$ cat config.mk
export PLATFORM = ihp-sg13g2
export DESIGN_NAME = vend_ctrl_flat
export DESIGN_NICKNAME = d
export VERILOG_FILES = /design/src/rtl/vend_pkg.sv /design/src/rtl/vend_ctrl_if.sv /design/src/rtl/vend_change.sv /design/src/rtl/vend_ctrl.sv /design/src/flat_wrapper.sv
export SDC_FILE = /design/constraint.sdc
export NUM_CORES = 1
export LEC_CHECK = 0
export ABC_AREA = 1
export BUFFER_PORTS_ARGS = -buffer_cell sg13g2_buf_2
export CAP_MARGIN = 25
export CORE_MARGIN = 20
export CORE_UTILIZATION = 40
export CTS_CLUSTER_SIZE = 6
export DETAILED_ROUTE_END_ITERATION = 7
export SLEW_MARGIN = 10
export SYNTH_ARGS = -nofsm -noshare
export SYNTH_HDL_FRONTEND = slang
export SYNTH_SLANG_ARGS = --single-unit
$ cat constraint.sdc
create_clock -name clk -period 1.8 [get_ports clk]
set_input_delay 0.09 -clock clk [delete_from_list [all_inputs] [get_ports clk]]
set_output_delay 0.09 -clock clk [all_outputs]
set_load 0.01 [all_outputs]
$ cat src/rtl/vend_pkg.sv
// Shared types and constants for the vending controller: FSM states, coin codes and coin values.
package vend_pkg;

    typedef enum logic [1:0] {
        StIdle,
        StDispense,
        StChange
    } state_e;

    localparam logic [1:0] CoinNone = 2'b00;
    localparam logic [1:0] Coin5    = 2'b01;
    localparam logic [1:0] Coin10   = 2'b10;
    localparam logic [1:0] Coin25   = 2'b11;

    localparam logic [4:0] Val5  = 5'd5;
    localparam logic [4:0] Val10 = 5'd10;
    localparam logic [4:0] Val25 = 5'd25;

    function automatic logic [4:0] coin_value(input logic [1:0] code);
        logic [4:0] val;
        unique case (code)
            Coin5:   val = Val5;
            Coin10:  val = Val10;
            Coin25:  val = Val25;
            default: val = 5'd0;
        endcase
        return val;
    endfunction

endpackage

$ cat src/rtl/vend_ctrl_if.sv
// Dispense and change handshakes of the vending controller; master is the controller side.
interface vend_ctrl_if #(
    parameter int unsigned NPROD = 4
);
    localparam int unsigned SW = (NPROD > 1) ? $clog2(NPROD) : 1;

    logic          disp_valid;
    logic [SW-1:0] disp_id;
    logic          disp_ready;
    logic          chg_valid;
    logic [1:0]    chg_coin;
    logic          chg_ready;

    modport master (
        output disp_valid, disp_id, chg_valid, chg_coin,
        input  disp_ready, chg_ready
    );

    modport slave (
        input  disp_valid, disp_id, chg_valid, chg_coin,
        output disp_ready, chg_ready
    );

endinterface

$ cat src/rtl/vend_change.sv
// Picks the largest coin (25/10/5) not exceeding the given credit, plus its value.
module vend_change
    import vend_pkg::*;
#(
    parameter int unsigned CW = 8
) (
    input  logic [CW-1:0] credit_i,
    output logic [1:0]    coin_o,
    output logic [CW-1:0] value_o
);

    always_comb begin
        coin_o = CoinNone;
        if (credit_i >= CW'(Val25)) begin
            coin_o = Coin25;
        end else if (credit_i >= CW'(Val10)) begin
            coin_o = Coin10;
        end else if (credit_i >= CW'(Val5)) begin
            coin_o = Coin5;
        end
        value_o = CW'(coin_value(coin_o));
    end

endmodule

$ cat src/rtl/vend_ctrl.sv
// Vending machine controller: coin credit, product dispense and coin-by-coin change.
// Optional per-product sales counters are enabled with `define VEND_SALES_CNT_EN.
module vend_ctrl
    import vend_pkg::*;
#(
    parameter int unsigned          NPROD      = 4,
    parameter int unsigned          CW         = 8,
    parameter int unsigned          MAX_CREDIT = 100,
    parameter logic [NPROD*CW-1:0]  PRICES     = {8'd50, 8'd40, 8'd35, 8'd30},
    localparam int unsigned         SW         = (NPROD > 1) ? $clog2(NPROD) : 1
) (
    input  logic          clk,
    input  logic          rst,
    input  logic          coin_valid,
    input  logic [1:0]    coin,
    input  logic          sel_valid,
    input  logic [SW-1:0] sel,
    input  logic          cancel,
    output logic [CW-1:0] credit,
    vend_ctrl_if.master   hs,
    output logic          reject,
    output logic          insuf,
    output logic          busy
`ifdef VEND_SALES_CNT_EN
    ,
    output logic [NPROD*16-1:0] sales_cnt
`endif
);

    state_e        state_q, state_d;
    logic [CW-1:0] credit_q, credit_d;
    logic [SW-1:0] disp_id_q, disp_id_d;
    logic          disp_valid_q, disp_valid_d;
    logic          chg_valid_q, chg_valid_d;
    logic [1:0]    chg_coin_q, chg_coin_d;
    logic [CW-1:0] chg_val_q, chg_val_d;
    logic          reject_q, reject_d;
    logic          insuf_q, insuf_d;

    logic [CW-1:0] price;
    logic [CW:0]   sum;
    logic          coin_ok;
    logic          sel_ok;
    logic          taken;
    logic [1:0]    next_coin;
    logic [CW-1:0] next_val;

`ifdef VEND_SALES_CNT_EN
    logic [NPROD*16-1:0] sales_q, sales_d;
`endif

    // Change coin is chosen from the credit that will hold once this cycle commits.
    vend_change #(
        .CW (CW)
    ) u_change (
        .credit_i (credit_d),
        .coin_o   (next_coin),
        .value_o  (next_val)
    );

    always_comb begin
        price = '0;
        for (int i = 0; i < NPROD; i++) begin
            if (sel == SW'(i)) begin
                price = PRICES[i*CW +: CW];
            end
        end
        sum     = {1'b0, credit_q} + (CW+1)'(coin_value(coin));
        coin_ok = (coin != CoinNone) && (sum <= (CW+1)'(MAX_CREDIT));
        sel_ok  = (32'(sel) < NPROD) && (credit_q >= price);
    end

    always_comb begin
        state_d   = state_q;
        credit_d  = credit_q;
        disp_id_d = disp_id_q;
        reject_d  = 1'b0;
        insuf_d   = 1'b0;
        taken     = 1'b0;
`ifdef VEND_SALES_CNT_EN
        sales_d   = sales_q;
`endif
        unique case (state_q)
            StIdle: begin
                if (cancel && (credit_q != '0)) begin
                    state_d = StChange;
                    taken   = 1'b1;
                end else if (sel_valid) begin
                    if (sel_ok) begin
                        credit_d  = credit_q - price;
                        disp_id_d = sel;
                        state_d   = StDispense;
                        taken     = 1'b1;
                    end else begin
                        insuf_d = 1'b1;
                    end
                end
                // A coin only lands when nothing of higher priority was taken this cycle.
                if (coin_valid) begin
                    if (taken || !coin_ok) begin
                        reject_d = 1'b1;
                    end else begin
                        credit_d = sum[CW-1:0];
                    end
                end
            end
            StDispense: begin
                reject_d = coin_valid;
                if (hs.disp_ready) begin
                    state_d = (credit_q != '0) ? StChange : StIdle;
`ifdef VEND_SALES_CNT_EN
                    for (int i = 0; i < NPROD; i++) begin
                        if ((disp_id_q == SW'(i)) && (sales_q[i*16 +: 16] != 16'hFFFF)) begin
                            sales_d[i*16 +: 16] = sales_q[i*16 +: 16] + 16'd1;
                        end
                    end
`endif
                end
            end
            StChange: begin
                reject_d = coin_valid;
                if (hs.chg_ready) begin
                    credit_d = credit_q - chg_val_q;
                    if (credit_d == '0) begin
                        state_d = StIdle;
                    end
                end
            end
            default: state_d = StIdle;
        endcase
    end

    always_comb begin
        disp_valid_d = (state_d == StDispense);
        chg_valid_d  = (state_d == StChange);
        chg_coin_d   = chg_valid_d ? next_coin : CoinNone;
        chg_val_d    = chg_valid_d ? next_val : '0;
    end

    always_ff @(posedge clk) begin
        if (rst) begin
            state_q      <= StIdle;
            credit_q     <= '0;
            disp_id_q    <= '0;
            disp_valid_q <= 1'b0;
            chg_valid_q  <= 1'b0;
            chg_coin_q   <= CoinNone;
            chg_val_q    <= '0;
            reject_q     <= 1'b0;
            insuf_q      <= 1'b0;
        end else begin
            state_q      <= state_d;
            credit_q     <= credit_d;
            disp_id_q    <= disp_id_d;
            disp_valid_q <= disp_valid_d;
            chg_valid_q  <= chg_valid_d;
            chg_coin_q   <= chg_coin_d;
            chg_val_q    <= chg_val_d;
            reject_q     <= reject_d;
            insuf_q      <= insuf_d;
        end
    end

`ifdef VEND_SALES_CNT_EN
    always_ff @(posedge clk) begin
        if (rst) begin
            sales_q <= '0;
        end else begin
            sales_q <= sales_d;
        end
    end

    assign sales_cnt = sales_q;
`endif

    assign credit        = credit_q;
    assign hs.disp_valid = disp_valid_q;
    assign hs.disp_id    = disp_id_q;
    assign hs.chg_valid  = chg_valid_q;
    assign hs.chg_coin   = chg_coin_q;
    assign reject        = reject_q;
    assign insuf         = insuf_q;
    assign busy          = (state_q != StIdle);

endmodule

$ cat src/flat_wrapper.sv
// flat-port wrapper written by rule: the top's interface ports become plain ports
module vend_ctrl_flat import vend_pkg::*;
#(
    parameter int unsigned          NPROD      = 4,
    parameter int unsigned          CW         = 8,
    parameter int unsigned          MAX_CREDIT = 100,
    parameter logic [NPROD*CW-1:0]  PRICES     = {8'd50, 8'd40, 8'd35, 8'd30},
    localparam int unsigned         SW         = (NPROD > 1) ? $clog2(NPROD) : 1
)
  (clk, rst, coin_valid, coin, sel_valid, sel, cancel, credit, reject, insuf, busy, hs_disp_valid, hs_disp_id, hs_chg_valid, hs_chg_coin, hs_disp_ready, hs_chg_ready);
  vend_ctrl_if #(.NPROD(NPROD)) hs_i ();
  input  logic clk;
  input  logic rst;
  input  logic coin_valid;
  input  logic [1:0] coin;
  input  logic sel_valid;
  input  logic [SW-1:0] sel;
  input  logic cancel;
  output logic [CW-1:0] credit;
  output logic reject;
  output logic insuf;
  output logic busy;
  output wire logic [$bits(hs_i.disp_valid)-1:0] hs_disp_valid;
  output wire logic [$bits(hs_i.disp_id)-1:0] hs_disp_id;
  output wire logic [$bits(hs_i.chg_valid)-1:0] hs_chg_valid;
  output wire logic [$bits(hs_i.chg_coin)-1:0] hs_chg_coin;
  input wire logic [$bits(hs_i.disp_ready)-1:0] hs_disp_ready;
  input wire logic [$bits(hs_i.chg_ready)-1:0] hs_chg_ready;
  assign hs_disp_valid = hs_i.disp_valid;
  assign hs_disp_id = hs_i.disp_id;
  assign hs_chg_valid = hs_i.chg_valid;
  assign hs_chg_coin = hs_i.chg_coin;
  assign hs_i.disp_ready = hs_disp_ready;
  assign hs_i.chg_ready = hs_chg_ready;
  vend_ctrl #(.NPROD(NPROD), .CW(CW), .MAX_CREDIT(MAX_CREDIT), .PRICES(PRICES)) u_core (.clk(clk), .rst(rst), .coin_valid(coin_valid), .coin(coin), .sel_valid(sel_valid), .sel(sel), .cancel(cancel), .credit(credit), .hs(hs_i), .reject(reject), .insuf(insuf), .busy(busy));
endmodule
$ cat ihp-sg13g2_excerpts/config.mk
# From ihp-sg13g2/config.mk (excerpt)
# A value set with ?= is a default, which the design's own settings replace.
export DONT_USE_CELLS += \
sg13g2_lgcp_1 \
sg13g2_sighold \
sg13g2_slgcp_1 \
sg13g2_dfrbp_2
export CORE_MARGIN ?= 17.5
export PLACE_DENSITY ?= 0.65
export MIN_ROUTING_LAYER    ?= Metal2
export MAX_ROUTING_LAYER    ?= Metal5
$ cat ihp-sg13g2_excerpts/tech.lef
# From ihp-sg13g2/lef/sg13g2_tech.lef (excerpt)
LAYER Metal2
  TYPE ROUTING ;
  DIRECTION VERTICAL ;
  PITCH 0.48 ;
  WIDTH 0.20 ;
END Metal2
LAYER Metal3
  TYPE ROUTING ;
  DIRECTION HORIZONTAL ;
  PITCH 0.42 ;
  WIDTH 0.20 ;
END Metal3
LAYER Metal4
  TYPE ROUTING ;
  DIRECTION VERTICAL ;
  PITCH 0.48 ;
  WIDTH 0.20 ;
END Metal4
LAYER Metal5
  TYPE ROUTING ;
  DIRECTION HORIZONTAL ;
  PITCH 0.42 ;
  WIDTH 0.20 ;
END Metal5
# From ihp-sg13g2/lef/sg13g2_stdcell.lef (excerpt)
SITE CoreSite
  CLASS CORE ;
  SIZE 0.48 BY 3.78 ;
END CoreSite
$ cat ihp-sg13g2_excerpts/setRC.tcl
# From ihp-sg13g2/setRC.tcl (excerpt)
# kohm/um and pF/um, for estimates until the routed wires are extracted.
set_layer_rc -layer Metal2 -resistance 2.53519E-03 -capacitance 1.69121E-04
set_layer_rc -layer Metal3 -resistance 1.54329E-03 -capacitance 1.82832E-04
set_layer_rc -layer Metal4 -resistance 6.31424E-04 -capacitance 1.66454E-04
set_layer_rc -layer Metal5 -resistance 6.84051E-04 -capacitance 8.57431E-05
set_wire_rc -signal -resistance 2.07259E-03 -capacitance 1.73072E-04
set_wire_rc -clock -resistance 2.48603E-03 -capacitance 1.44812E-04
$ cat ihp-sg13g2_excerpts/cells.lib
/* Parts of the Liberty data used for synthesis and timing (excerpt, values as in the source).
   Cells: for some kinds of gate, the type with the most instances after synthesis (run 1). Some
   cells of the worst setup path after synthesis (run 1) are included. Delay tables are given for
   some arcs of that path, cut to the rows and columns near its slews and loads. Where several
   tables fit an arc's edges, the slowest sets its delay; tables that set no delay on this path are
   left out. Everything else is left out. */
/* ihp-sg13g2/lib/sg13g2_stdcell_typ_1p20V_25C.lib */
library (sg13g2_stdcell_typ_1p20V_25C) {
  delay_model : table_lookup;
  capacitive_load_unit (1,pf);
  leakage_power_unit : "1pW";
  time_unit : "1ns";
  voltage_unit : "1V";
  input_threshold_pct_fall : 50;
  input_threshold_pct_rise : 50;
  nom_temperature : 25;
  nom_voltage : 1.2;
  output_threshold_pct_fall : 50;
  output_threshold_pct_rise : 50;
  slew_lower_threshold_pct_fall : 20;
  slew_lower_threshold_pct_rise : 20;
  slew_upper_threshold_pct_fall : 80;
  slew_upper_threshold_pct_rise : 80;
  operating_conditions (sg13g2_stdcell_typ_1p20V_25C) {
    process : 1;
    temperature : 25;
    voltage : 1.2;
  }
  lu_table_template (TIMING_DELAY_7x7ds1) {
    variable_1 : input_net_transition;
    variable_2 : total_output_net_capacitance;
  }
  cell (sg13g2_a21oi_1) {
    area : 9.072;
    cell_leakage_power : 114.477;
    pin (Y) {
      direction : "output";
      function : "!((A1*A2)+B1)";
      max_capacitance : 0.3;
      timing () {
        related_pin : "B1";
        timing_sense : negative_unate;
        timing_type : combinational;
        when : "(A1 * !A2)";
        cell_rise (TIMING_DELAY_7x7ds1) {
          index_1 ("0.0186, 0.0966");
          index_2 ("0.001, 0.0234");
          values ( \
            "0.0442518, 0.177882", \
            "0.0714742, 0.213119" \
          );
        }
      }
    }
    pin (A1) {
      direction : "input";
      capacitance : 0.00301392;
    }
    pin (A2) {
      direction : "input";
      capacitance : 0.00304949;
    }
    pin (B1) {
      direction : "input";
      capacitance : 0.00287829;
    }
  }
  cell (sg13g2_dfrbpq_1) {
    area : 48.9888;
    cell_leakage_power : 510.516;
    pin (Q) {
      direction : "output";
      function : "IQ";
      max_capacitance : 0.3;
      timing () {
        related_pin : "CLK";
        timing_sense : non_unate;
        timing_type : rising_edge;
        cell_rise (TIMING_DELAY_7x7ds1) {
          index_1 ("0.0186, 0.0966");
          index_2 ("0.0234, 0.039, 0.0648");
          values ( \
            "0.221556, 0.264872, 0.336742", \
            "0.259702, 0.303134, 0.374646" \
          );
        }
      }
    }
    pin (CLK) {
      direction : "input";
      capacitance : 0.00276968;
    }
    pin (D) {
      direction : "input";
      capacitance : 0.00141962;
    }
    pin (RESET_B) {
      direction : "input";
      capacitance : 0.00508666;
    }
    ff (IQ,IQN) {
      clear : "RESET_B'";
      clocked_on : "CLK";
      next_state : "D";
    }
  }
  cell (sg13g2_inv_1) {
    area : 5.4432;
    cell_leakage_power : 63.0032;
    pin (Y) {
      direction : "output";
      function : "!(A)";
      max_capacitance : 0.3;
      timing () {
        related_pin : "A";
        timing_sense : negative_unate;
        timing_type : combinational;
        cell_fall (TIMING_DELAY_7x7ds1) {
          index_1 ("0.0966, 0.174");
          index_2 ("0.001, 0.0234, 0.039");
          values ( \
            "0.0396842, 0.11785, 0.155482", \
            "0.0504068, 0.151895, 0.196172" \
          );
        }
      }
    }
    pin (A) {
      direction : "input";
      capacitance : 0.00286745;
    }
  }
  cell (sg13g2_nand2_1) {
    area : 7.2576;
    cell_leakage_power : 81.2456;
    pin (Y) {
      direction : "output";
      function : "!(A*B)";
      max_capacitance : 0.3;
    }
    pin (A) {
      direction : "input";
      capacitance : 0.00288593;
    }
    pin (B) {
      direction : "input";
      capacitance : 0.00297812;
    }
  }
  cell (sg13g2_nand3_1) {
    area : 9.072;
    pin (Y) {
      direction : "output";
      function : "!(A*B*C)";
      max_capacitance : 0.3;
      timing () {
        related_pin : "A";
        timing_sense : negative_unate;
        timing_type : combinational;
        cell_rise (TIMING_DELAY_7x7ds1) {
          index_1 ("0.0186, 0.0966");
          index_2 ("0.001, 0.0234");
          values ( \
            "0.0256186, 0.0893872", \
            "0.0492942, 0.132368" \
          );
        }
      }
    }
    pin (A) {
      direction : "input";
      capacitance : 0.00287977;
    }
    pin (B) {
      direction : "input";
      capacitance : 0.00300949;
    }
    pin (C) {
      direction : "input";
      capacitance : 0.00297917;
    }
  }
  cell (sg13g2_nor2_1) {
    area : 7.2576;
    cell_leakage_power : 82.9235;
    pin (Y) {
      direction : "output";
      function : "!(A+B)";
      max_capacitance : 0.3;
      timing () {
        related_pin : "B";
        timing_sense : negative_unate;
        timing_type : combinational;
        cell_rise (TIMING_DELAY_7x7ds1) {
          index_1 ("0.0186, 0.0966");
          index_2 ("0.001, 0.0234, 0.039");
          values ( \
            "0.0354437, 0.167884, 0.257977", \
            "0.0583183, 0.203188, 0.293381" \
          );
        }
      }
    }
    pin (A) {
      direction : "input";
      capacitance : 0.00304068;
    }
    pin (B) {
      direction : "input";
      capacitance : 0.00291906;
    }
  }
  cell (sg13g2_nor2_2) {
    area : 10.8864;
    pin (Y) {
      direction : "output";
      function : "!(A+B)";
      max_capacitance : 0.3;
      timing () {
        related_pin : "B";
        timing_sense : negative_unate;
        timing_type : combinational;
        cell_rise (TIMING_DELAY_7x7ds1) {
          index_1 ("0.0186, 0.0966, 0.174");
          index_2 ("0.001, 0.0234");
          values ( \
            "0.0310609, 0.0993172", \
            "0.0515849, 0.133242", \
            "0.062146, 0.161613" \
          );
        }
      }
    }
    pin (A) {
      direction : "input";
      capacitance : 0.00580332;
    }
    pin (B) {
      direction : "input";
      capacitance : 0.00560432;
    }
  }
}
Yosys cells after proc, flatten, opt, wreduce, memory -nomap -nowiden
Cells that the tools add are included.

Add/sub/neg operators: 3. Magnitude comparators: 5. Eq/ne operators: 13. Mux-type cells: 32. Bitwise gates (word level): 4. Reductions and logical operators: 14.

Operator list (number): 8-bit two-way mux (9); 5-bit one-hot mux with 3 select lines (2); 2-bit two-way mux (9); 2-bit equality test (second input constant) (8); 8-bit one-hot mux with 2 select lines (1); 8-bit subtractor (2); 2-bit by 1-bit equality test with 1-bit output (second input constant) (5); 8-bit by 5-bit adder with 9-bit output (1); 9-bit by 7-bit less-or-equal comparator with 1-bit output (second input constant) (1); 8-bit by 3-bit greater-or-equal comparator with 1-bit output (second input constant) (1); 8-bit by 4-bit greater-or-equal comparator with 1-bit output (second input constant) (1); 8-bit by 5-bit greater-or-equal comparator with 1-bit output (second input constant) (1); 8-bit greater-or-equal comparator (1); 8-bit zero test (1); 1-bit two-way mux (8); 8-bit nonzero test (1); 2-bit one-hot mux with 3 select lines (1); 5-bit two-way mux (1); 2-bit zero test (2); 1-bit inverter (4); 4-bit AND reduction (1); 2-bit nonzero test (2); 2-bit OR reduction (2); 4-bit OR reduction (1); other kinds (4) (5).

Register bits after elaboration: 26. Bits of input ports: 11. Output and inout bits: 17. Word-level logic and storage cells: 81.

Depth between registers and ports, before layout
Gate-level depths: netlist (run 1).

Depth after elaboration: 20. Depth in mapped cells: 23. Depth with buffers taken out: 23.

Hierarchy
A second synthesis (run 1) with hierarchy kept.

Cell total of the unflattened synthesis: 317. Area, all modules: 3860.9 um2.

By module, submodules not included: vend_ctrl (instances 1, cells an instance 287, area each 3635.9 um2); vend_change (instances 1, cells an instance 30, area each 225.0 um2).

Worst setup path before layout (run 1)
OpenSTA, ideal clock, no wires.

Path type: register -> register. From: reg u_core.credit_q[1] (netlist: u_core.credit[1]). To: reg u_core.chg_val_q[0]. Setup time: 118 ps. Arrival time: 1608 ps. Slack: 74 ps. Cell stages (with the launch flop): 21. Clock period less this slack: 1726 ps. Cells stage by stage: dfrbpq_1 -> inv_1 -> a21oi_1 -> nand2_2 -> nand3_1 -> nand2_1 -> nand2_1 -> nand2_2 -> nor2_1 -> nand2_1 -> nand2_1 -> nand3_1 -> nor2_2 -> nand2_2 -> nand3_1 -> nand3_1 -> nor2_2 -> nand2_2 -> nor2_2 -> nand2_2 -> nand2_1.

Longest elaborated chain between the ends: 15.

RTL lines: start: declaration (line vend_ctrl.sv:31) `logic [CW-1:0] credit_q, credit_d;`; start signal: assignment (line vend_ctrl.sv:153) `credit_q <= credit_d;`; branches (longest 15 deep; another with 8-bit by 5-bit adder with 9-bit output); end signal: assignment (line vend_ctrl.sv:158) `chg_val_q <= chg_val_d;`; end: declaration (line vend_ctrl.sv:36) `logic [CW-1:0] chg_val_q, chg_val_d;`.

Parallel ways; which one is timed is not known. The select of a mux whose other input is x is not followed. A chain may end at the register's enable or synchronous reset.

Worst setup path in the final report (run 1)
From: reg u_core.credit_q[1] (netlist: u_core.credit[1]). To: reg u_core.chg_val_q[1].

The elaborated chain is that of the path after synthesis.

Use of the excerpt's cells after synthesis (run 1)
Instances and area: nand2_1 (number 41, total area 297.6 um2); inv_1 (number 36, total area 196.0 um2); nor2_1 (number 33, total area 239.5 um2); a21oi_1 (number 26, total area 235.9 um2); dfrbpq_1 (number 21, total area 1028.8 um2); nand3_1 (number 20, total area 181.4 um2); nor2_2 (number 9, total area 98.0 um2); types not in the excerpt (20) (number 93, total area 1026.8 um2); total (number 279, total area 3303.9 um2).

Worst setup path after synthesis (run 1), arc by arc
OpenSTA, ideal clock, no wires.

Path type: register -> register. Clock arrival at the launching flip-flop: 0.0000 ns.

Arcs: dfrbpq_1 (timing arc CLK -> Q, edge in and out rise -> rise, slew at the input 0.0000 ns, fanout 6, load capacitance 0.0305 pF, arc delay 0.2321 ns, arrival at the output 0.2321 ns); inv_1 (timing arc A -> Y, edge in and out rise -> fall, slew at the input 0.1315 ns, fanout 5, load capacitance 0.0169 pF, arc delay 0.1076 ns, arrival at the output 0.3397 ns); a21oi_1 (timing arc B1 -> Y, edge in and out fall -> rise, slew at the input 0.0783 ns, fanout 2, load capacitance 0.0118 pF, arc delay 0.1322 ns, arrival at the output 0.4719 ns); nand2_2 (timing arc B -> Y, edge in and out rise -> fall, slew at the input 0.1293 ns, fanout 3, load capacitance 0.0086 pF, arc delay 0.0829 ns, arrival at the output 0.5548 ns); nand3_1 (timing arc A -> Y, edge in and out fall -> rise, slew at the input 0.0563 ns, fanout 3, load capacitance 0.0088 pF, arc delay 0.0624 ns, arrival at the output 0.6172 ns); nand2_1 (timing arc A -> Y, edge in and out rise -> fall, slew at the input 0.0706 ns, fanout 1, load capacitance 0.0028 pF, arc delay 0.0541 ns, arrival at the output 0.6713 ns); nand2_1 (timing arc A -> Y, edge in and out fall -> rise, slew at the input 0.0387 ns, fanout 1, load capacitance 0.0057 pF, arc delay 0.0427 ns, arrival at the output 0.7140 ns); nand2_2 (timing arc A -> Y, edge in and out rise -> fall, slew at the input 0.0402 ns, fanout 2, load capacitance 0.0057 pF, arc delay 0.0444 ns, arrival at the output 0.7583 ns); nor2_1 (timing arc B -> Y, edge in and out fall -> rise, slew at the input 0.0334 ns, fanout 1, load capacitance 0.0029 pF, arc delay 0.0514 ns, arrival at the output 0.8097 ns); nand2_1 (timing arc A -> Y, edge in and out rise -> fall, slew at the input 0.0458 ns, fanout 1, load capacitance 0.0028 pF, arc delay 0.0464 ns, arrival at the output 0.8561 ns); nand2_1 (timing arc A -> Y, edge in and out fall -> rise, slew at the input 0.0340 ns, fanout 2, load capacitance 0.0058 pF, arc delay 0.0416 ns, arrival at the output 0.8977 ns); nand3_1 (timing arc A -> Y, edge in and out rise -> fall, slew at the input 0.0384 ns, fanout 3, load capacitance 0.0114 pF, arc delay 0.1152 ns, arrival at the output 1.0129 ns); nor2_2 (timing arc B -> Y, edge in and out fall -> rise, slew at the input 0.1187 ns, fanout 4, load capacitance 0.0147 pF, arc delay 0.1078 ns, arrival at the output 1.1208 ns); nand2_2 (timing arc A -> Y, edge in and out rise -> fall, slew at the input 0.0927 ns, fanout 1, load capacitance 0.0028 pF, arc delay 0.0525 ns, arrival at the output 1.1732 ns); nand3_1 (timing arc A -> Y, edge in and out fall -> rise, slew at the input 0.0355 ns, fanout 2, load capacitance 0.0059 pF, arc delay 0.0456 ns, arrival at the output 1.2188 ns); nand3_1 (timing arc A -> Y, edge in and out rise -> fall, slew at the input 0.0529 ns, fanout 2, load capacitance 0.0083 pF, arc delay 0.1010 ns, arrival at the output 1.3199 ns); nor2_2 (timing arc B -> Y, edge in and out fall -> rise, slew at the input 0.0961 ns, fanout 2, load capacitance 0.0116 pF, arc delay 0.0902 ns, arrival at the output 1.4101 ns); nand2_2 (timing arc A -> Y, edge in and out rise -> fall, slew at the input 0.0772 ns, fanout 1, load capacitance 0.0055 pF, arc delay 0.0548 ns, arrival at the output 1.4648 ns); nor2_2 (timing arc B -> Y, edge in and out fall -> rise, slew at the input 0.0396 ns, fanout 1, load capacitance 0.0060 pF, arc delay 0.0525 ns, arrival at the output 1.5173 ns); nand2_2 (timing arc B -> Y, edge in and out rise -> fall, slew at the input 0.0462 ns, fanout 3, load capacitance 0.0085 pF, arc delay 0.0591 ns, arrival at the output 1.5764 ns); nand2_1 (timing arc A -> Y, edge in and out fall -> rise, slew at the input 0.0476 ns, fanout 1, load capacitance 0.0014 pF, arc delay 0.0319 ns, arrival at the output 1.6082 ns).

Arrival time: 1.6082 ns. Data required time: 1.6822 ns. Slack: 0.0740 ns.

==> results.json, run 1 <==
{
  "antenna_found_initial": 0,
  "root_cell_of_the_clock_tree": "buf_4",
  "finalCritPeriodShare": 1.05,
  "power.ir.vdd_worst_v": 0.0332,
  "power_per_cell_area_nw_per_um2": 795,
  "hold_path_class": "input port to flip-flop",
  "clk-insertion-delay-late_ns": 0.19,
  "ys_ff_latch": 21,
  "drt_pre_antenna_iters": 4,
  "fin_area_um2": 4730,
  "p_total_w": 0.00376,
  "congestion_overflow_gr": 0,
  "stdcell_count": 442,
  "wl_um": 8340,
  "timing_max_transition_violations_final": 0,
  "post-place-cells": 401,
  "die_area_um2": 17100,
  "finalWeightedCongestion": 0.480,
  "syn-cell-area_um2": 3300,
  "pins_over_their_fanout_limit": 0,
  "grt_usage": 0.0665,
  "status": "complete, but fails checks",
  "critical_path_arrival_ns": 1.97,
  "cts-root-to-sink-buffers": 2,
  "tapcell.inserted": 0,
  "tritoncts": "built",
  "combinationalPowerShare": 0.693,
  "switchingPower_w": 0.00163,
  "fp.coreArea_um2": 7890,
  "fp-row-count": 23,
  "design_internal_power_w": 0.00213,
  "setup_repair_after_global_routing_missed_its_margin": "true",
  "cts-hold-fix-buffers": 0,
  "wire_length_of_the_first_global_routing_pass_um": 12900,
  "area.growth.synth_to_final_pct": 43.2,
  "synthTopCellsByArea": "dfrbpq_1 31%, nand2_1 9.0%, nor2_1 7.2%",
  "finalNetCount": 452,
  "placed_area_um2": 4270,
  "cp-end-kind": "flip-flop",
  "layout_skew_ns": 0.00371,
  "floorplan.initialDensity": 0.419,
  "antennaDiodeCount": 0,
  "place.detailed.hpwl_um": 6690,
  "clkPwrFrac": 0.057,
  "post-route-util": 0.600,
  "r2r_setup_slack_ns": -0.09,
  "drive_above_1_share": 0.247,
  "yosys.area.top_type_share": 0.311,
  "critPathKind": "flip-flop to flip-flop",
  "synth_warnings": 1,
  "max_cap_violations": 0,
  "setup_viol_count_final": 7,
  "route.vias.total": 2234,
  "violated_checks": "setup timing",
  "boundaryPins": 28,
  "finalHoldViolations": 0,
  "total_clock_buffers_created_by_cts": 5,
  "ant_nets": 0,
  "route.detailed.wl_per_inst_um": 18.9,
  "power.static_leakage_nw": 216,
  "synth_sequential_area_ratio": 0.311,
  "critical_path_required_ns": 1.88,
  "power.share.switching": 0.434,
  "count_of_unique_library_cells_instantiated_by_yosys": 27,
  "clk_transition_reported_paths_ns": 0.04,
  "ctsHtreeMaxLevel": 2,
  "grt_pass1_vias": 2090,
  "die_height_um": 131,
  "critPathLaunchType": "flip-flop",
  "remaining_design_rule_violation_count": 0,
  "via_density_per_instance": 5.05,
  "drt_first_iter_violations": 114,
  "numClockSinks": 21,
  "synth_largest_area_cell": "dfrbpq_1",
  "worst_slew_pin_slew_ns": 0.210,
  "seq_power_share": 0.250,
  "worst_slew_margin_relative_to_its_limit": 0.916,
  "floorplan.die.width_um": 131,
  "cell_count_after_synthesis": 279,
  "io_buffers": 27,
  "synth.avg_cell_area_um2": 11.8,
  "setup_ws_ns": -0.0867,
  "max_clock_freq_mhz": 530,
  "critical_path.max_fanout": 3,
  "maximum_number_of_pins_on_one_net_before_global_route_repair": 9,
  "finalCriticalPeriod_ns": 1.89
}
## placed cells by master, fill, tap and decap left out, drive strengths merged, types with 5 or more instances in the layout
| master | synthesis | final |
|---|---|---|
| nor3 | 5 | 5 |
| nand2 | 59 | 59 |
| nor2b | 8 | 8 |
| xor2 | 9 | 9 |
| nand3 | 20 | 20 |
| inv | 40 | 43 |
| a21oi | 27 | 27 |
| o21ai | 15 | 15 |
| dfrbpq | 21 | 21 |
| nor2 | 42 | 42 |
| tiehi | 1 | 21 |
| xnor2 | 13 | 13 |
| buf | 2 | 142 |
## cells in the mapped netlist
master and n:
a21o_1 2, a21oi_1 26, a21oi_2 1, a22oi_1 4, and2_1 4, buf_1 1
buf_2 1, dfrbpq_1 21, inv_1 36, inv_2 3, inv_4 1, nand2_1 41
nand2_2 18, nand2b_1 2, nand3_1 20, nand3b_1 1, nand4_1 2, nor2_1 33
nor2_2 9, nor2b_1 8, nor3_1 4, nor3_2 1, nor4_1 2, o21ai_1 15
tiehi 1, xnor2_1 13, xor2_1 9
## repair_timing
item	CTS	global route
setup buffers	28	10
resized for setup	20	19
endpoints found under the setup margin	7	16
pin swaps	20	16
## kinds of logic (layout without fill, tap and decap cells)
family                 count (synthesis)  count (layout)  share of synthesized area
XOR/XNOR                              22              22                     0.0967
buffers and inverters                 42             185                     0.0741
other                                  1              21                    0.00220
AND/OR/NAND/NOR                      145             145                      0.378
AO/OA/AOI/OAI                         48              48                      0.138
flip-flops                            21              21                      0.311
## per-layer routing
layer / vias up / routed length [µm] / global-route usage
Metal5: - / 16 / 0
Metal4: 2 / 658 / 0.00300
Metal3: 76 / 3270 / 0.0913
Metal2: 940 / 4400 / 0.184
Metal1: 1216 / - / -
## final cells by class
cell class                 count  area [µm²]
timing repair buffer         137        1090
clock inverter                 3        16.3
sequential                    21        1040
inverter                      40         236
clock buffer                   5        72.6
multi-input combinational    215        2120
tie                           21         152
fill                         479        3160
## flip-flops by register name (all words and copies together), names as in the netlist
| name | cells |
|---|---|
| u_core.reject | 1 |
| u_core.credit | 8 |
| u_core.chg_val_q | 5 |
| u_core.hs.chg_coin | 2 |
| u_core.hs.disp_id | 2 |
| u_core.insuf | 1 |
| u_core.state_q | 2 |
## through the flow
stage	hold slack (ns)	setup slack [ns]	setup TNS [ns]
5_1_grt	0.0385	-0.251	-2.07
6_report	0.0553	-0.0867	-0.522
4_1_cts	0.0450	-0.0362	-0.218
3_3_place_gp	0.256	-0.0761	-0.483
2_1_floorplan	0.180	0.0740	0
3_5_place_dp	0.254	-0.105	-0.614
## critical path, cell delays in order, from the launching register on
cell	delay, ns
dfrbpq_2	0.20
buf_1	0.09
xor2_1	0.14
nor2_1	0.07
nor2_2	0.07
a21oi_1	0.08
nand2_1	0.05
o21ai_1	0.08
a21oi_2	0.09
and2_1	0.11
nand3_1	0.09
xnor2_1	0.11
nand2_1	0.05
nand3_1	0.13
buf_1	0.11
nor3_2	0.11
nand2b_1	0.09
nand2_2	0.06
nor2_1	0.04
## worst paths after layout
kind | depth (start not counted) | to | start
setup reg to reg | 18 | u_core.chg_val_q[1]$_SDFF_PP0_ | u_core.credit[1]$_SDFF_PP0_
setup / recovery | 18 | u_core.chg_val_q[1]$_SDFF_PP0_ | u_core.credit[1]$_SDFF_PP0_
hold / removal | 2 | u_core.credit[5]$_SDFF_PP0_ | rst
hold reg to reg | 2 | u_core.hs.disp_id[0]$_SDFFE_PP0P_ | u_core.hs.disp_id[0]$_SDFFE_PP0P_
## power by group through the flow
| stage | clock [W] | combinational (W) | sequential (W) |
|---|---|---|---|
| global route | 0.000242 | 0.00285 | 0.000951 |
| detailed placement | 0 | 0.00222 | 0.000943 |
| floorplan | 0 | 0.00129 | 0.000982 |
| CTS | 0.000226 | 0.00247 | 0.000942 |
| global placement | 0 | 0.00218 | 0.000940 |
| finish | 0.000214 | 0.00261 | 0.000941 |
(Power assumes the default switching activity.)
==> run 2, diff against run 1 <==
==> constraint.sdc (replaced) <==
create_clock -name clk -period 2.4 [get_ports clk]
set_input_delay 0.12 -clock clk [delete_from_list [all_inputs] [get_ports clk]]
set_output_delay 0.12 -clock clk [all_outputs]
set_load 0.01 [all_outputs]
==> run 2 against run 1 <==
The flow now finishes without violations. Routed wire length shrank 13%. Register-to-register slack gained 0.33 ns. Final cell count shrank 22%. Sequential cell count is the same. Fmax shrank 13%. Worst hold slack gained 0.057 ns. Utilization shrank 11 points. Die area is the same. Global-route usage shrank 0.90 points. Sequential power shrank 22%. Non-clock buffer count shrank 99.
==> results.json, run 2 (synthesis gave the netlist of run 1 again) <==
{
  "finalCritPeriodShare": 0.899,
  "root_cell_of_the_clock_tree": "buf_4",
  "drive_above_1_share": 0.195,
  "ctsHtreeMaxLevel": 2,
  "worst_r2r_startpoint": "u_core.credit[1]$_SDFF_PP0_",
  "critical_path.startpoint": "u_core.credit[1]$_SDFF_PP0_",
  "critical_path.max_fanout": 6,
  "hold_start": "rst",
  "io_buffers": 27,
  "power.ir.vdd_worst_v": 0.0102,
  "wire_length_of_the_first_global_routing_pass_um": 11200,
  "drt_first_iter_violations": 73,
  "worst-path-buf-inv": 3,
  "post-route-util": 0.488,
  "antennaDiodeCount": 0,
  "placed_area_um2": 3730,
  "setup_viol_count_final": 0,
  "tritoncts": "built",
  "place.detailed.hpwl_um": 5950,
  "finalCriticalPeriod_ns": 2.16,
  "finalNetCount": 353,
  "rr_worst_depth": 20,
  "status": "finished clean",
  "cp-end-kind": "flip-flop",
  "hold_path_class": "input port to flip-flop",
  "setup_repair_after_global_routing_missed_its_margin": "false",
  "critical_path_arrival_ns": 2.23,
  "cts-hold-fix-buffers": 0,
  "path_delay_family": "simple AND/OR/NAND/NOR gates",
  "die_area_um2": 17100,
  "boundaryPins": 28,
  "maximum_number_of_pins_on_one_net_before_global_route_repair": 9,
  "route.detailed.wl_per_inst_um": 21.1,
  "finalHoldViolations": 0,
  "worst_slew_margin_relative_to_its_limit": 0.882,
  "remaining_design_rule_violation_count": 0,
  "fin_area_um2": 3850,
  "layout_common_cells": "41 x nand2_1, 38 x inv_1, 33 x nor2_1",
  "max_clock_freq_mhz": 463,
  "r2r-end": "u_core.chg_val_q[0]$_SDFF_PP0_",
  "clk-insertion-delay-late_ns": 0.19,
  "min_path_cells": 2,
  "clk_transition_reported_paths_ns": 0.04,
  "wl_um": 7240,
  "max_cap_violations": 0,
  "die_height_um": 131,
  "pins_over_their_fanout_limit": 0,
  "floorplan.initialDensity": 0.419,
  "grt_usage": 0.0575,
  "r2r_setup_slack_ns": 0.24,
  "route.vias.total": 1879,
  "finalWeightedCongestion": 0.467,
  "ant_nets": 0,
  "total_clock_buffers_created_by_cts": 5,
  "worst_slew_pin_slew_ns": 0.296,
  "critical_path.slowest_cell": "dfrbpq_1",
  "hold_path_end": "u_core.credit[6]$_SDFF_PP0_",
  "hold-worst-slack_ns": 0.112,
  "antenna_found_initial": 0,
  "fp-row-count": 23,
  "floorplan.die.width_um": 131,
  "drt_pre_antenna_iters": 4,
  "worstPathCellList": "inv_2, a21oi_1, nand2_2, nand3_1, nand3_1, nand2_2, nand2_1, nand2_1, nand2_1, nand4_1, buf_2, buf_1, a21oi_1, o21ai_1, nand2_1, nor2_2, nand2_2, nor2_2, nand2_2, nand2_1",
  "timing_max_transition_violations_final": 0,
  "highest_cell_delay_on_the_worst_timing_path_ns": 0.31,
  "via_density_per_instance": 5.48,
  "grt_pass1_vias": 1842,
  "critical_path_required_ns": 2.47,
  "largest_register_ff_count": 8,
  "layout.cells.most_common": "nand2_1",
  "congestion_overflow_gr": 0,
  "cts-root-to-sink-buffers": 2,
  "critPathKind": "flip-flop to flip-flop",
  "tapcell.inserted": 0,
  "layout_skew_ns": 0.00259,
  "area.growth.synth_to_final_pct": 16.5,
  "fp.coreArea_um2": 7890,
  "numClockSinks": 21,
  "power_per_cell_area_nw_per_um2": 583,
  "critPathLaunchType": "flip-flop",
  "crit_path_frequent_cell": "nand2_1",
  "power.static_leakage_nw": 263
}
[run 2: cell types whose count changed in the layout (fill, tap and decap cells not counted), moves of 8 or more]
| cell | change |
|---|---|
| buf_2 | -9 |
| nor2_1 | +8 |
| buf_1 | -88 |
| nand2_2 | -8 |
| nand2_1 | +8 |
| nor2_2 | -8 |
[run 2: routing by layer]
| metal | up-vias | global-route usage | wire, µm |
|---|---|---|---|
| Metal4 | 0 | 0 | 219 |
| Metal2 | 818 | 0.150 | 3960 |
| Metal5 | - | 0 | 0 |
| Metal3 | 49 | 0.0878 | 3070 |
| Metal1 | 1012 | - | - |
[run 2: through the flow]
stage	std cells	setup WS, ns	power (W)	setup TNS [ns]
3_5_place_dp	331	-0.0106	0.00207	-0.0198
4_1_cts	343	0.176	0.00224	0
3_3_place_gp	331	0.0344	0.00206	0
2_1_floorplan	299	0.674	0.00170	0
6_report	343	0.242	0.00225	0
5_1_grt	343	0.0177	0.00243	0
[run 2: how the worst max path moves through the flow]
stage / slack [ns] / endpoint / cells past startpoint
3_3_place_gp: 0.03 / u_core.hs.chg_coin[0]$_SDFF_PP0_ / 18
2_1_floorplan: 0.67 / u_core.chg_val_q[0]$_SDFF_PP0_ / 20
5_1_grt: 0.02 / u_core.chg_val_q[1]$_SDFF_PP0_ / 19
4_1_cts: 0.18 / u_core.chg_val_q[0]$_SDFF_PP0_ / 20
3_5_place_dp: -0.01 / u_core.chg_val_q[0]$_SDFF_PP0_ / 18
6_report: 0.24 / u_core.chg_val_q[0]$_SDFF_PP0_ / 20
[run 2: area by class of cell]
type | instances | area (µm²)
fill | 506 | 4040
multi-input combinational | 215 | 2020
sequential | 21 | 1030
timing repair buffer | 38 | 327
inverter | 40 | 230
tie | 21 | 152
clock buffer | 5 | 72.6
clock inverter | 3 | 16.3
[run 2: where the power goes]
group | internal [W] | total [W] | switching, W
Combinational | 0.000513 | 0.00135 | 0.000833
Clock | 0.0000805 | 0.000162 | 0.0000809
Sequential | 0.000644 | 0.000738 | 0.0000941
Total | 0.00124 | 0.00225 | 0.00101
[run 2: timing repair]
action / CTS / global route
resized for setup: 0 / 1
setup endpoints to repair: 3 / 6
setup buffers: 4 / 0
